File: config.mk
export PLATFORM = ihp-sg13g2
export DESIGN_NAME = mem_access_stage
export DESIGN_NICKNAME = d
export VERILOG_FILES = /design/src/rtl/yarc_mem_pkg.sv /design/src/rtl/mem_access_stage_load_align.sv /design/src/rtl/mem_access_stage.sv
export SDC_FILE = /design/constraint.sdc
export NUM_CORES = 1
export LEC_CHECK = 0
export ABC_AREA = 1
export BUFFER_PORTS_ARGS = -buffer_cell sg13g2_buf_2
export CORE_MARGIN = 20
export CORE_UTILIZATION = 40
export CTS_CLUSTER_DIAMETER = 60
export DETAILED_ROUTE_END_ITERATION = 10
export PLACE_DENSITY = 0.73
export SYNTH_ARGS = -nofsm -noshare
export SYNTH_HDL_FRONTEND = slang
export SYNTH_SLANG_ARGS = --single-unit
export TNS_END_PERCENT = 1
File: constraint.sdc
create_clock -name clk -period 3.7 [get_ports clk]
set_clock_uncertainty 0.2 [all_clocks]
set_input_delay 0.74 -clock clk [delete_from_list [all_inputs] [get_ports clk]]
set_output_delay 0.74 -clock clk [all_outputs]
set_load 0.01 [all_outputs]
File: src/rtl/yarc_mem_pkg.sv
// Shared constants and helpers for the MEM-stage data-memory access unit:
// RV32I funct3 size codes, FSM state encoding, byte-strobe patterns.
package yarc_mem_pkg;

    localparam logic [2:0] F3_B  = 3'b000;
    localparam logic [2:0] F3_H  = 3'b001;
    localparam logic [2:0] F3_W  = 3'b010;
    localparam logic [2:0] F3_BU = 3'b100;
    localparam logic [2:0] F3_HU = 3'b101;

    localparam logic [3:0] STRB_NONE = 4'b0000;
    localparam logic [3:0] STRB_B    = 4'b0001;
    localparam logic [3:0] STRB_H    = 4'b0011;
    localparam logic [3:0] STRB_W    = 4'b1111;

    typedef enum logic [1:0] {
        ST_IDLE = 2'd0,
        ST_BUSY = 2'd1,
        ST_DONE = 2'd2
    } state_e;

    typedef enum logic [1:0] {
        SZ_B = 2'd0,
        SZ_H = 2'd1,
        SZ_W = 2'd2
    } size_e;

    // Unused codes (011, 11x) fall through to word size.
    function automatic size_e access_size(input logic [2:0] funct3);
        case (funct3[1:0])
            2'b00:   return SZ_B;
            2'b01:   return SZ_H;
            default: return SZ_W;
        endcase
    endfunction

    function automatic logic is_aligned(input size_e sz, input logic [1:0] addr_lo);
        case (sz)
            SZ_B:    return 1'b1;
            SZ_H:    return ~addr_lo[0];
            default: return (addr_lo == 2'b00);
        endcase
    endfunction

endpackage

File: src/rtl/mem_access_stage_load_align.sv
// Load data alignment: selects the addressed byte/half from the read word
// and sign- or zero-extends it according to funct3.
module load_align
    import yarc_mem_pkg::*;
(
    input  logic [31:0] rdata,
    input  logic [1:0]  addr,
    input  logic [2:0]  funct3,
    output logic [31:0] data
);

    logic [7:0]  byte_sel;
    logic [15:0] half_sel;

    always_comb begin
        case (addr)
            2'b00:   byte_sel = rdata[7:0];
            2'b01:   byte_sel = rdata[15:8];
            2'b10:   byte_sel = rdata[23:16];
            default: byte_sel = rdata[31:24];
        endcase
        half_sel = addr[1] ? rdata[31:16] : rdata[15:0];

        case (funct3)
            F3_B:    data = {{24{byte_sel[7]}}, byte_sel};
            F3_BU:   data = {24'h000000, byte_sel};
            F3_H:    data = {{16{half_sel[15]}}, half_sel};
            F3_HU:   data = {16'h0000, half_sel};
            F3_W:    data = rdata;
            default: data = rdata;
        endcase
    end

endmodule

File: src/rtl/mem_access_stage.sv
// MEM-stage data-memory access unit: converts EX/MEM load/store control into a
// registered req/ack transaction and stalls the pipeline while it is in flight.
// Optional bus timeout enabled by defining DMEM_TIMEOUT_EN.
module mem_access_stage
    import yarc_mem_pkg::*;
#(
    parameter int TIMEOUT_CYCLES = 16
) (
    input  logic        clk,
    input  logic        rst,
    input  logic        ex_mem_ins_valid,
    input  logic        ex_mem_mem_read,
    input  logic        ex_mem_mem_write,
    input  logic [2:0]  ex_mem_funct3,
    input  logic [31:0] ex_mem_aluout,
    input  logic [31:0] ex_mem_rs2_data,
    input  logic        dmem_ack,
    input  logic [31:0] dmem_rdata,
    output logic        dmem_req,
    output logic        dmem_we,
    output logic [31:0] dmem_addr,
    output logic [31:0] dmem_wdata,
    output logic [3:0]  dmem_wstrb,
    output logic        mem_stall,
    output logic        mem_misaligned,
    output logic        mem_bus_error,
    output logic [31:0] aluout1,
    output logic [31:0] aluout2
);

    state_e      state_q, state_d;
    logic        req_q, req_d;
    logic        we_q, we_d;
    logic [31:0] addr_q, addr_d;
    logic [31:0] wdata_q, wdata_d;
    logic [3:0]  wstrb_q, wstrb_d;
    logic [31:0] load_q, load_d;

    logic        mem_op;
    logic        aligned;
    size_e       sz;
    logic [31:0] load_val;
    logic [31:0] st_wdata;
    logic [3:0]  st_wstrb;

`ifdef DMEM_TIMEOUT_EN
    localparam int CNT_W = $clog2(TIMEOUT_CYCLES + 1);
    logic [CNT_W-1:0] cnt_q, cnt_d;
    logic             timeout_q, timeout_d;
`else
    logic unused_timeout_cfg;
    assign unused_timeout_cfg = ^TIMEOUT_CYCLES;
`endif

    assign mem_op  = ex_mem_ins_valid & (ex_mem_mem_read | ex_mem_mem_write);
    assign sz      = access_size(ex_mem_funct3);
    assign aligned = is_aligned(sz, ex_mem_aluout[1:0]);

    // ex_mem_* is held stable during the stall, so the live funct3/address select the lanes.
    load_align u_load_align (
        .rdata  (dmem_rdata),
        .addr   (ex_mem_aluout[1:0]),
        .funct3 (ex_mem_funct3),
        .data   (load_val)
    );

    always_comb begin
        case (sz)
            SZ_B: begin
                st_wdata = {4{ex_mem_rs2_data[7:0]}};
                st_wstrb = STRB_B << ex_mem_aluout[1:0];
            end
            SZ_H: begin
                st_wdata = {2{ex_mem_rs2_data[15:0]}};
                st_wstrb = STRB_H << {ex_mem_aluout[1], 1'b0};
            end
            default: begin
                st_wdata = ex_mem_rs2_data;
                st_wstrb = STRB_W;
            end
        endcase
    end

    always_comb begin
        state_d = state_q;
        req_d   = req_q;
        we_d    = we_q;
        addr_d  = addr_q;
        wdata_d = wdata_q;
        wstrb_d = wstrb_q;
        load_d  = load_q;
`ifdef DMEM_TIMEOUT_EN
        cnt_d     = cnt_q;
        timeout_d = timeout_q;
`endif
        case (state_q)
            ST_IDLE: begin
                if (mem_op && aligned) begin
                    state_d = ST_BUSY;
                    req_d   = 1'b1;
                    we_d    = ex_mem_mem_write;
                    addr_d  = {ex_mem_aluout[31:2], 2'b00};
                    wdata_d = st_wdata;
                    wstrb_d = ex_mem_mem_write ? st_wstrb : STRB_NONE;
`ifdef DMEM_TIMEOUT_EN
                    cnt_d     = '0;
                    timeout_d = 1'b0;
`endif
                end
            end
            ST_BUSY: begin
                if (dmem_ack) begin
                    state_d = ST_DONE;
                    req_d   = 1'b0;
                    load_d  = load_val;
                end
`ifdef DMEM_TIMEOUT_EN
                // An ack arriving on the limit cycle takes priority over the timeout.
                else if (cnt_q == CNT_W'(TIMEOUT_CYCLES - 1)) begin
                    state_d   = ST_DONE;
                    req_d     = 1'b0;
                    load_d    = '0;
                    timeout_d = 1'b1;
                end else begin
                    cnt_d = cnt_q + 1'b1;
                end
`endif
            end
            default: state_d = ST_IDLE;
        endcase
    end

    always_ff @(posedge clk) begin
        if (rst) begin
            state_q <= ST_IDLE;
            req_q   <= 1'b0;
            we_q    <= 1'b0;
            addr_q  <= '0;
            wdata_q <= '0;
            wstrb_q <= '0;
            load_q  <= '0;
`ifdef DMEM_TIMEOUT_EN
            cnt_q     <= '0;
            timeout_q <= 1'b0;
`endif
        end else begin
            state_q <= state_d;
            req_q   <= req_d;
            we_q    <= we_d;
            addr_q  <= addr_d;
            wdata_q <= wdata_d;
            wstrb_q <= wstrb_d;
            load_q  <= load_d;
`ifdef DMEM_TIMEOUT_EN
            cnt_q     <= cnt_d;
            timeout_q <= timeout_d;
`endif
        end
    end

    assign dmem_req   = req_q;
    assign dmem_we    = we_q;
    assign dmem_addr  = addr_q;
    assign dmem_wdata = wdata_q;
    assign dmem_wstrb = wstrb_q;

    assign mem_stall      = ~rst & ((state_q == ST_BUSY) |
                                    ((state_q == ST_IDLE) & mem_op & aligned));
    assign mem_misaligned = ~rst & (state_q == ST_IDLE) & mem_op & ~aligned;
    assign aluout1        = ex_mem_aluout;
    assign aluout2        = (~rst && state_q == ST_DONE && !we_q) ? load_q : 32'h0;

`ifdef DMEM_TIMEOUT_EN
    assign mem_bus_error = ~rst & (state_q == ST_DONE) & timeout_q;
`else
    assign mem_bus_error = 1'b0;
`endif

endmodule

# ---- After elaboration in Yosys (flattened, before gate mapping)
# Index checks and enable logic that the tools add are counted.
dict set report classes {
  add_sub_neg 0
  mul 0
  div 0
  n_lt_le_gt_ge 0
  n_eq_ne 11
  shift 2
  n_mux 15
  n_bitwise 12
  reduce_logical 14
}
# op n
set ops {}
lappend ops {{$pmux W32 S4} 1}
lappend ops {{$pmux W32 S2} 1}
lappend ops {{$mux W32} 1}
lappend ops {{$pmux W8 S3} 1}
lappend ops {{$mux W16} 1}
lappend ops {{$eq A2 B1 Y1 const B} 4}
lappend ops {{$logic_not A2 Y1} 4}
lappend ops {{$pmux W2 S2} 2}
lappend ops {{$pmux W4 S2} 1}
lappend ops {{$and A1 B1 Y1} 7}
lappend ops {{$eq A3 B3 Y1 const B} 2}
lappend ops {{$reduce_and A2 Y1} 3}
lappend ops {{$eq A2 B2 Y1 const B} 2}
lappend ops {{$mux W2} 2}
lappend ops {{$mux W4} 1}
lappend ops {{$ne A2 B2 Y1 const B} 2}
lappend ops {{$pmux W1 S2} 2}
lappend ops {{$shl A1 B2 Y4 const A} 1}
lappend ops {{$shl A2 B2 Y4 const A} 1}
lappend ops {{$eq A3 B1 Y1 const B} 1}
lappend ops {{$logic_and A1 B1 Y1} 3}
lappend ops {{$logic_not A3 Y1} 1}
lappend ops {{$not A1 Y1} 3}
lappend ops {{$reduce_and A3 Y1} 1}
lappend ops {{other kinds (4)} 6}
dict set report word_totals {
  reg_bits 102
  latch_bits 0
  mem_bits_rw 0
  mem_bits_ro 0
  in_bits 105
  output_inout_bits 137
  memories 0
}

# ---- Longest topological paths before layout
# Gate-level depths: netlist of the first run.
dict set report logic_depth {
  ltp_word 7
  mapped_depth 10
  mapped_depth_nobuf 9
}

# ---- Hierarchy
# From an unflattened synthesis of the first run, not the netlist that was laid out.
dict set report hier_totals {
  hier_cells 790
  area_unflattened_um2 11611.9
}
# mod instances cells_each area_per_inst_um2 seq_area_each_um2
set modules_own_cells {}
lappend modules_own_cells {mem_access_stage 1 625 10236.8 4996.9}
lappend modules_own_cells {load_align 1 165 1375.1 0.0}

# ---- Least setup slack after synthesis of the first run
# No wires, ideal clock.
dict set report synth_timing {
  kind {in2out}
  start {in ex_mem_funct3[1]}
  end {out mem_stall}
  arrival_ps 1329
  required_time_ps 2760
  path_slack_ps 1431
  path_stages 8
  n_path_buf 3
  path_cell_list {buf_8 -> nor2_2 -> inv_2 -> nand2b_1 -> nand2_2 -> buf_8 -> buf_8 -> a21oi_1}
}
dict set report synth_via {
  elab_chain_cells 7
}
# item line
set synth_rtl {}
lappend synth_rtl {{from (decl)} mem_access_stage.sv:14} ;# input logic [2:0] ex_mem_funct3,
lappend synth_rtl {{$eq A2 B1 Y1 or $logic_not A2 Y1 (tied branches)} yarc_mem_pkg.sv:30} ;# case (funct3[1:0])
lappend synth_rtl {{$pmux W2 S2 (*)} yarc_mem_pkg.sv:30}
lappend synth_rtl {{$eq A2 B1 Y1 or $logic_not A2 Y1 (tied branches)} yarc_mem_pkg.sv:38} ;# case (sz)
lappend synth_rtl {{$pmux W1 S2 (*)} yarc_mem_pkg.sv:38}
lappend synth_rtl {{$and A1 B1 Y1 (*)} mem_access_stage.sv:168} ;# ((state_q == ST_IDLE) & mem_op & aligned));
lappend synth_rtl {{$or A1 B1 Y1 (*)} mem_access_stage.sv:167} ;# assign mem_stall = ~rst & ((state_q == ST_BUSY) |
lappend synth_rtl {{$and A1 B1 Y1 (*)} mem_access_stage.sv:167}
lappend synth_rtl {{to (decl)} mem_access_stage.sv:24} ;# output logic mem_stall,
# Mark *: on every way between the ends. The rest lies on a longest branch, timed or not.

# ---- Worst setup path in the final report of the first run
dict set report layout_timing {
  start {in rst}
  end {out aluout2[8]}
}
dict set report layout_via {
  elab_chain_cells 4
}
# item line
set layout_rtl {}
lappend layout_rtl {{from (decl)} mem_access_stage.sv:10} ;# input logic rst,
lappend layout_rtl {{$not A1 Y1} mem_access_stage.sv:171} ;# assign aluout2 = (~rst && state_q == ST_DONE && !we_q) ? load_q : 32'h0;
lappend layout_rtl {{$logic_and A1 B1 Y1 (2 in series)} mem_access_stage.sv:171}
lappend layout_rtl {{$mux W32} mem_access_stage.sv:171}
lappend layout_rtl {{to (decl)} mem_access_stage.sv:28} ;# output logic [31:0] aluout2
# No other way between the ends.

==> impl_results.md, run 1 <==
* Max Root-Sink Buffers at 2
* Core Util, Final at about 55%
* Most common flop cell mapped by yosys: dfrbpq_1
* H-tree levels at 4
* I/O pin cnt at between 200 and 250
* Worst endpoint data arrival time at roughly 1900 ps
* Die Area at 39600 um2
* Area grow syn2layout at 32.9%
* Placer Congestion at 0.556
* Core area at approximately 25000 um2
* Ant diodes at 0
* First-pass DRT Iterations at 4
* Layout cell share with drive strength beyond 1 at between 20% and 30%
* Post-synthesis compound-gate area fraction at 22.1%
* Vias per cell at between 5 and 6
* Hold buffer count at CTS at 0
* DRC viols at 0
* Placed cell area at approximately 13000 um2
* Antenna violations before repair at 0
* Rel. slew slack at 79.7%
* Slowest CP cell: nand3_1
* Post-route cell area at 13400 um2
* Yosys cell types at 25
* HPWL Detailed at between 20000 and 25000 um
* Routed Antenna Nets at 0
* Simple-gate area share of the yosys netlist at about 16%
* Placement Setup Slack at between 900 and 1000 ps
* Max-fanout violation count at 1
* Total negative slack at 0 ps
* Clock Pin Slew Worst Setup and Hold Paths at ~30 ps
* Die X at slightly below 200 um
* Largest net degree at the start of global routing at 17
* Clk Latency, worst-skew pair at 300 ps
* Total CTS buffers at 17
* I/O Buffers at between 200 and 250
* Rows at 41
* Status: finished, violations left
* Post-CTS setup buffer count at 0
* Startpoint Class: input port
* Worst-Margin Slew at 508 ps
* Total number of vias at 5600
* NumNets Final at 1141
* Iter 0 DRT Violations at 296
* Peak supply drop at 0.00178 V
* Synthesized flop and latch total at 102
* Period utilisation layout at roughly 76%
* Syn_area_per_cell at between 10 and 15 um2
* Leakage at around 0.76 uW
* Clk root buf: buf_8
* Max-cap violations at 0
* Required time worst endpoint at 2760 ps
* Drt total wl at between 20000 and 30000 um
* Sequential share of the synthesized area at 49.4%
* Hold Violations, Final at 0
* Post-Syn Instances at between 700 and 800
* Top-area cell type share of the netlist area at around half
* Commonest cells post-synth: 121 x a21oi_1, 102 x dfrbpq_1, 95 x o21ai_1
* Vias in the first global route at between 5000 and 6000
* Failing checks: max-fanout violations
* Synth top area cells: dfrbpq_1 49%, a21oi_1 11%, o21ai_1 8.5%, nand2_1 4.7%, nor2b_1 4.5%
* Most common cell in the netlist: a21oi_1
* Mux contribution to synthesized area at 0%
* Die height at 199 um
* CP Class: in2out
* Mapped cell area at between 10000 and 15000 um2
* Total gr overflow at 0
* CTS-repair resized insts at 0
* Initial core utilization at a little over 40%
* First-pass GRT wire length at 39300 um
* Clock sink count at approximately 100
* WL/cell at ~26 um
* Power density over the cells at 213 nW/um2
* Worst setup EP type: output port
* Synth warn at 1
* WHS at 84.4 ps
* Total GRT Usage at roughly 9.0%
* RSZ-0062 raised after global routing: false
* Final Setup Violations at 0
* CP peak stage delay at ~350 ps
* Final worst slack at 905 ps
* Combinational family with the most area after synthesis: compound AO/OA/AOI/OAI gates
* Shortest period the worst path allows at ~2800 ps
* Count of final max-slew check failures at 0
* Xor and xnor area share after synthesis at 0%
* CTS tree: done
* F_max at 358 MHz
* Yosys top cell by area: dfrbpq_1
* Critical-path cell list: buf_2, inv_1, nand3_1, buf_1, buf_1, nor2b_1, buf_2
* Worst Path Max Fanout at 8
* Type of the worst min-delay path: reg2reg
* N_taps at 0
==> metrics by stage <==
stage | total power, uW | std cells
2_1_floorplan | 1770 | 804
3_3_place_gp | 1890 | 1017
3_5_place_dp | 1890 | 1017
4_1_cts | 2880 | 1044
5_1_grt | 2960 | 1044
6_report | 2870 | 1044
==> report_power, final <==
part,internal [uW],switching [uW]
Sequential,1570,19.4
Clock,655,332
Combinational,115,170
==> worst paths after layout <==
path	end	cells after the start	from	slack, ps
worst min-delay path	dmem_addr[15]	2	dmem_addr[15]	80
worst max register to register	dmem_addr[9]	12	state_q[1]	1720
worst min register to register	dmem_addr[15]	2	dmem_addr[15]	80
worst max-delay path	aluout2[8]	7	rst	900
==> layout make-up <==
cell class	instances	area, um2
Fill cell	1454	11100
Clock inverter	10	54.4
Timing Repair Buffer	298	2590
Multi-Input combinational cell	436	3850
Inverter	76	423
Sequential cell	102	5000
Tie cell	105	762
Clock buffer	17	749
==> cell families (layout without fill, tap and decap cells) <==
| family | after synthesis | in the layout |
|---|---|---|
| AOI/OAI and AO/OA | 237 | 237 |
| buffers and inverters | 161 | 401 |
| DFF | 102 | 102 |
| and+or+nand+nor | 199 | 199 |
| other | 2 | 105 |
==> placed cells by master, fill, tap and decap left out <==
master      n
o21ai_1    95
nand3b_1    1
a21oi_2    11
nand2_2     5
inv_2       5
buf_8       1
nor3_1      5
nor2_1     49
tielo       3
inv_1      81
buf_1      60
nand3_1    14
nor2_2      3
buf_16     16
buf_2     238
nand2_1    66
a21oi_1   121
nor2b_1    50
and2_1      3
nor2b_2     1
dfrbpq_1  102
nand2b_1    2
a22oi_1     9
tiehi     102
a221oi_1    1
==> per-layer routing <==
layer | vias to the layer above | track usage [%] | wire, um | part of all wire (%)
Metal3 | 169 | 13.8 | 11700 | 43
Metal5 | - | 0 | 15 | 0.054
Metal4 | 2 | 0.113 | 1180 | 4.3
Metal1 | 2902 | - | - | -
Metal2 | 2527 | 23.4 | 14600 | 53
==> flip-flops by register name, indices dropped and copies added, names as in the netlist <==
register	flops
dmem_addr	30
dmem_req	1
dmem_wdata	32
dmem_we	1
dmem_wstrb	4
load_q	32
state_q	2
==> critical path, delay by kind of cell <==
family	cells	cell delay (ps)
buf+inv	5	690
simple gates	2	430
Note: power is estimated with default switching activity, not from simulation.
==> run 2, diff against run 1 <==
--- a/config.mk
+++ b/config.mk
@@ -5,13 +5,13 @@
 export SDC_FILE = /design/constraint.sdc
 export NUM_CORES = 1
 export LEC_CHECK = 0
-export ABC_AREA = 1
+export ABC_AREA = 0
 export BUFFER_PORTS_ARGS = -buffer_cell sg13g2_buf_2
 export CORE_MARGIN = 20
 export CORE_UTILIZATION = 40
 export CTS_CLUSTER_DIAMETER = 60
 export DETAILED_ROUTE_END_ITERATION = 10
-export PLACE_DENSITY = 0.73
+export PLACE_DENSITY = 0.72
 export SYNTH_ARGS = -nofsm -noshare
 export SYNTH_HDL_FRONTEND = slang
 export SYNTH_SLANG_ARGS = --single-unit
==> constraint.sdc (replaced) <==
create_clock -name clk -period 2.8 [get_ports clk]
set_clock_uncertainty 0.2 [all_clocks]
set_input_delay 0.56 -clock clk [delete_from_list [all_inputs] [get_ports clk]]
set_output_delay 0.56 -clock clk [all_outputs]
set_load 0.01 [all_outputs]
==> run 2 against run 1 <==
  * The flow still finishes with violations (max-fanout violations)
  * Worst setup slack got worse by 290 ps
  * Combinational power increased by 54%
  * First-iteration DRC count increased by 11%
  * Synthesized cell count increased by 2.9%
  * Power increased by 34%
  * Critical path depth decreased by 1
  * Clock-buffer cell count unchanged
  * Sequential share of layout area decreased by 2.6 points
  * Clock power increased by 33%
  * Synthesized area increased by 11%
  * Highest routed layer is now Metal4
==> impl_results.md, run 2 <==
* Placed cell area at 13600 um2 (+8.0%)
* Sw frac at 19.0% (+0.77 points)
* Total negative slack at 0 ps (unchanged)
* Die Area at 43100 um2 (+8.9%)
* Total GRT Usage at 8.99% (-0.061 points)
* Mapped cell area at 11200 um2 (+11%)
* I/O pin cnt at 242 (unchanged)
* Startpoint Class: input port
* Rel. slew slack at 77.6% (-2.1 points)
* Simple-gate area share of the yosys netlist at 16.2% (+0.19 points)
* Comb pwr share at 11.5% (+1.5 points)
* Vias in the first global route at 6215 (+12%)
* Worst setup EP type: output port
* Post-synthesis compound-gate area fraction at 19.8% (-2.2 points)
* Final Setup Violations at 0 (unchanged)
* Die height at 208 um (+4.3%)
* Post-route insts no fill at 1078 (+3.3%)
* # placed instances at 1051 (+3.3%)
* Clk Latency, worst-skew pair at 300 ps (about the same)
* Worst reg2reg setup slack at 1080 ps (-640 ps)
* Total CTS buffers at 17 (unchanged)
* Shortest period the worst path allows at 2190 ps
* Sequential share of the synthesized area at 44.5% (-5.0 points)
* First-pass GRT wire length at 43200 um (+9.8%)
* HPWL Detailed at 24600 um (+6.2%)
* Synth warn at 1 (unchanged)
* Worst-Margin Slew at 562 ps (+53.7 ps)
* CTS tree: done
* Vias per cell at 5.63 (+4.9%)
* Most common flop cell mapped by yosys: dfrbpq_1
* First-pass DRT Iterations at 4 (unchanged)
* Top-area cell type share of the netlist area at 44.5% (-5.0 points)
* Iter 0 DRT Violations at 329 (+11%)
* Power Total at 3840 uW (+34%)
* Ant diodes at 0 (unchanged)
* Area grow syn2layout at 28.6%
* CTS-repair resized insts at 0 (unchanged)
* Worst Path Max Fanout at 7 (-1)
* Failing checks: max-fanout violations
* Core Util, Final at 53.2% (-1.5 points)
* Required time worst endpoint at 2040 ps (-720 ps)
* Layout cell share with drive strength beyond 1 at 24.0% (-2.8 points)
* Die X at 208 um (+4.3%)
* Clock sink count at 102 (unchanged)
* Syn_area_per_cell at 15.6 um2 (+8.1%)
* Post-CTS setup buffer count at 0 (unchanged)
* Most common cell after layout, fill and taps aside: buf_2
* Synthesized flop and latch total at 102 (unchanged)
* RSZ-0062 raised after global routing: false
* Yosys cell types at 30 (+20%)
* Seq pwr share at 54.4% (-1.2 points)
* Routed Antenna Nets at 0 (unchanged)
* Yosys top cell by area: dfrbpq_1
* Leakage at 0.872 uW (+15%)
* F_max at approximately 460 MHz
* Buf/Inv on CP at 4 (-1)
* Max-cap violations at 0 (unchanged)
* Xor and xnor area share after synthesis at 0% (unchanged)
* Max Root-Sink Buffers at 2 (unchanged)
* Critical-path cell list: buf_2, buf_1, a22oi_1, buf_1, nor3_1, buf_2
* H-tree levels at 4 (unchanged)
* Antenna violations before repair at 0 (unchanged)
* DRC viols at 0 (unchanged)
* Hold buffer count at CTS at 0 (unchanged)
* Total gr overflow at 0 (unchanged)
* Rows at 43 (+4.9%)
* Clk root buf: buf_8
* Mux contribution to synthesized area at 6.62% (+6.6 points)
* Peak supply drop at 0.00248 V (+39%)
* Period utilisation layout at between 70% and 80%
* Most common cell in the netlist: dfrbpq_1
* Initial core utilization at 41.4% (+0.20 points)
* Power density over the cells at 266 nW/um2 (+25%)
* Commonest cells post-synth: 102 x dfrbpq_1, 95 x a21oi_1, 94 x o21ai_1
* Delay-heaviest family, CP: buffers and inverters
* Type of the worst min-delay path: reg2reg
* Clock Pin Slew Worst Setup and Hold Paths at 30 ps (about the same)
* NumNets Final at 1175 (+3.0%)
* I/O Buffers at 238 (unchanged)
* Core area at 27200 um2 (+11%)
* Max-fanout violation count at 1 (unchanged)
* Combinational family with the most area after synthesis: compound AO/OA/AOI/OAI gates
* Cell-internal power at 3110 uW (+33%)
* Total number of vias at 6068 (+8.4%)
* CP Class: in2out
* Clock power frac at 34.2% (-0.3 points)
* Hold_sp: dmem_wdata[18]
* N_taps at 0 (unchanged)
* Synth top area cells: dfrbpq_1 44%, a21oi_1 7.7%, o21ai_1 7.6%, mux2_1 6.6%, nand3_1 4.3%
* WL/cell at 27.6 um (+4.4%)
* Status: finished, violations left
* Post-Syn Instances at 721 (+2.9%)
* Most frequent cells in the layout: 239 x buf_2, 102 x dfrbpq_1, 102 x tiehi
* Slowest CP cell: nor3_1
* CP peak stage delay at 210 ps (-140 ps)
* Switch Pwr at 729 uW (+40%)
* Hold Violations, Final at 0 (unchanged)
* Largest net degree at the start of global routing at 17 (unchanged)
* Critical Path Source: ex_mem_aluout[1]
* Placer Congestion at 0.526 (-5.3%)
* R2R Path Start: state_q[0]
* Worst endpoint data arrival time at 1430 ps (-430 ps)
* Drt total wl at 29700 um (+7.8%)
* Post-route cell area at 14400 um2 (+7.6%)
* Count of final max-slew check failures at 0 (unchanged)
## run 2: layout make-up
cell class / instances / area (um2)
clock buffers: 17 / 749
clock inverters: 10 / 54.4
fillers: 1592 / 12700
inverters: 36 / 196
multi-input cells: 469 / 4790
flip-flops and latches: 102 / 5000
tie cells: 105 / 762
repair buffers: 339 / 2890
## run 2: cells by family (layout without fill, tap and decap cells)
group,count (synthesis),in the layout
compound gates,228,228
simple gates,200,200
buf+inv,148,402
flops,102,102
mux,41,41
other cells,2,105
## run 2: path summary, 6_finish.rpt
check | end | cells past startpoint
worst max register to register | dmem_addr[13] | 8
worst max-delay path | mem_misaligned | 6
worst min-delay path | dmem_wdata[18] | 2
worst min register to register | dmem_wdata[18] | 2
## run 2: routing by layer
metal   track usage, %  wire [um]  vias up
Metal1               -          -     3157
Metal2            21.8      14900     2782
Metal3            14.6      13900      129
Metal4           0.375        893        0
Metal5               0          0        -
## run 2: power groups by stage
stage	sequential (uW)	clock, uW	combinational (uW)
after CTS	2090	1340	437
final	2090	1310	440
after detailed placement	2110	0	434
after global placement	2110	0	430
after global routing	2090	1390	483
after floorplan	2110	0	286
## run 2: stage by stage
step / setup WS (ps) / hold WS [ps]
after global placement: 564 / 79.7
after detailed placement: 540 / 84.0
after CTS: 609 / 92.9
after global routing: 495 / 101
final: 613 / 89.8
after floorplan: 800 / 80.9
## run 2: tightest hold or removal path: stages (launching register included)
cell and delay [ps]:
dfrbpq_1 170, a21oi_1 40, nor3_1 40
==> run 3, diff against run 2 <==
--- a/config.mk
+++ b/config.mk
@@ -11,7 +11,7 @@
 export CORE_UTILIZATION = 40
 export CTS_CLUSTER_DIAMETER = 60
 export DETAILED_ROUTE_END_ITERATION = 10
-export PLACE_DENSITY = 0.72
+export PLACE_DENSITY = 0.74
 export SYNTH_ARGS = -nofsm -noshare
 export SYNTH_HDL_FRONTEND = slang
 export SYNTH_SLANG_ARGS = --single-unit
==> constraint.sdc (replaced) <==
create_clock -name clk -period 1.9 [get_ports clk]
set_clock_uncertainty 0.2 [all_clocks]
set_input_delay 0.38 -clock clk [delete_from_list [all_inputs] [get_ports clk]]
set_output_delay 0.38 -clock clk [all_outputs]
set_load 0.01 [all_outputs]
==> run 3 against run 2 <==
  * The run still ends with max-fanout violations unresolved
  * Clock power grew 47%
  * First-iteration DRC count shrank 11%
  * Combinational power grew 52%
  * Power grew 48%
  * Worst hold slack lost 29 ps
  * Final cell count grew 0.93%
  * Worst setup slack lost 490 ps
  * Critical path type is now reg2out
  * Largest cell class unchanged
==> impl_results.md, run 3 (synthesis gave the netlist of run 2 again) <==
* Die X at 208 um (unchanged)
* Status: finished, violations left
* Max Root-Sink Buffers at 2 (unchanged)
* Most frequent cells in the layout: 253 x buf_2, 102 x dfrbpq_1, 102 x tiehi
* CTS-repair resized insts at 0 (unchanged)
* CP Class: reg2out
* Peak supply drop at 0.00437 V (+76%)
* Core area at 27200 um2 (unchanged)
* Rows at 43 (unchanged)
* Count of final max-slew check failures at 0 (unchanged)
* DRC viols at 0 (unchanged)
* Metal2 wire length at 15400 um (+3.6%)
* Shortest period the worst path allows at roughly 1800 ps
* Clock sink count at 102 (unchanged)
* Total gr overflow at 0 (unchanged)
* Clock Pin Slew Worst Setup and Hold Paths at 30 ps (about the same)
* Post-route cell area at 14600 um2 (+1.3%)
* WL Metal4 at 750 um (-16%)
* Hold Violations, Final at 0 (unchanged)
* CTS tree: done
* Total negative slack at 0 ps (unchanged)
* Startpoint Class: flop
* I/O pin cnt at 242 (unchanged)
* Hold buffer count at CTS at 0 (unchanged)
* First-pass DRT Iterations at 4 (unchanged)
* Period utilisation layout at 93.3%
* Type of the worst min-delay path: in2reg
* Layout cell share with drive strength beyond 1 at 25.7% (+1.7 points)
* Total number of vias at 6073 (+0.082%)
* H-tree levels at 4 (unchanged)
* Total CTS buffers at 17 (unchanged)
* Post-CTS setup buffer count at 0 (unchanged)
* NumNets Final at 1185 (+0.85%)
* Iter 0 DRT Violations at 294 (-11%)
* Area grow syn2layout at 30.2%
* Max-fanout violation count at 1 (unchanged)
* WL/cell at 27.4 um (-0.67%)
* Failing checks: max-fanout violations
* Clk Latency, worst-skew pair at 300 ps (about the same)
* Required time worst endpoint at 1320 ps (-720 ps)
* First-pass GRT wire length at 44300 um (+2.5%)
* Worst endpoint data arrival time at 1190 ps (-240 ps)
* I/O Buffers at 238 (unchanged)
* Ant diodes at 0 (unchanged)
* N_taps at 0 (unchanged)
* Drt total wl at 29800 um (+0.25%)
* Placed cell area at 13800 um2 (+1.4%)
* Worst-Margin Slew at 370 ps (-192 ps)
* Worst Path Max Fanout at 8 (+1)
* Antenna violations before repair at 0 (unchanged)
* Die Area at 43100 um2 (unchanged)
* Largest net degree at the start of global routing at 17 (unchanged)
* Max-cap violations at 0 (unchanged)
* Power density over the cells at 388 nW/um2 (+46%)
* F_max at 564 MHz
* Clk root buf: buf_8
* Total GRT Usage at 9.12% (+0.14 points)
* Metal3 wire len at 13600 um (-2.3%)
* Die height at 208 um (unchanged)
* Most common cell after layout, fill and taps aside: buf_2
* Core Util, Final at 53.9% (+0.68 points)
* Leakage at 0.857 uW (-1.8%)
* HPWL Detailed at 24900 um (+0.99%)
* Routed Antenna Nets at 0 (unchanged)
* Rel. slew slack at 85.3% (+7.7 points)
* Final Setup Violations at 0 (unchanged)
* Vias per cell at 5.58 (-0.84%)
* RSZ-0062 raised after global routing: false
* Placer Congestion at 0.526 (about the same)
* Vias in the first global route at 6289 (+1.2%)
* Worst setup EP type: output port
* Initial core utilization at 41.4% (unchanged)
==> run 3: changes by cell type in the layout (fill, tap and decap cells not counted) <==
| cell | previous run | this run |
|---|---|---|
| buf_1 | 100 | 89 |
| buf_4 | 0 | 3 |
| buf_2 | 239 | 253 |
| buf_8 | 1 | 5 |
==> run 3: area by class of cell <==
cell class	instances	area [um2]
Clock buffer	17	749
Clock inverter	10	54.4
Fill cell	1609	12500
Sequential cell	102	5000
Multi-Input combinational cell	469	4790
Tie cell	105	762
Inverter	36	196
Timing Repair Buffer	349	3080
==> run 3: critical path: stages, from the launching register on <==
cell and delay, ps:
dfrbpq_1 200, inv_1 50, nor4_2 170, buf_8 120
buf_8 80, buf_2 100, and2_1 100, buf_2 80
==> run 3: worst paths after layout <==
kind	from	end	slack (ps)	cells after the start
setup / recovery	state_q[1]	aluout2[7]	130	7
hold / removal	ex_mem_aluout[3]	dmem_addr[3]	60	3
setup reg to reg	state_q[0]	dmem_wdata[19]	400	7
hold reg to reg	dmem_wdata[18]	dmem_wdata[18]	90	2
==> run 3: layer usage <==
metal / track usage, % / up-vias / share of wire, %
Metal1: - / 3169 / -
Metal2: 22.8 / 2785 / 52
Metal3: 14.4 / 119 / 46
Metal4: 0.198 / 0 / 2.5
Metal5: 0 / - / 0
==> run 3: power breakdown <==
part | internal, uW | total (uW) | switching (uW)
Sequential | 3040 | 3080 | 36.3
Clock | 1280 | 1930 | 656
Combinational | 285 | 669 | 384
Total | 4600 | 5680 | 1080
==> run 3: stage by stage <==
step	instances	setup WS (ps)	hold slack, ps	power (uW)
after CTS	1088	93.1	37.8	5710
after detailed placement	1061	72.6	82.7	3770
after global placement	1061	120	78.2	3750
after floorplan	824	260	80.9	3530
after global routing	1088	14.8	28.0	5870
final	1088	127	60.9	5680
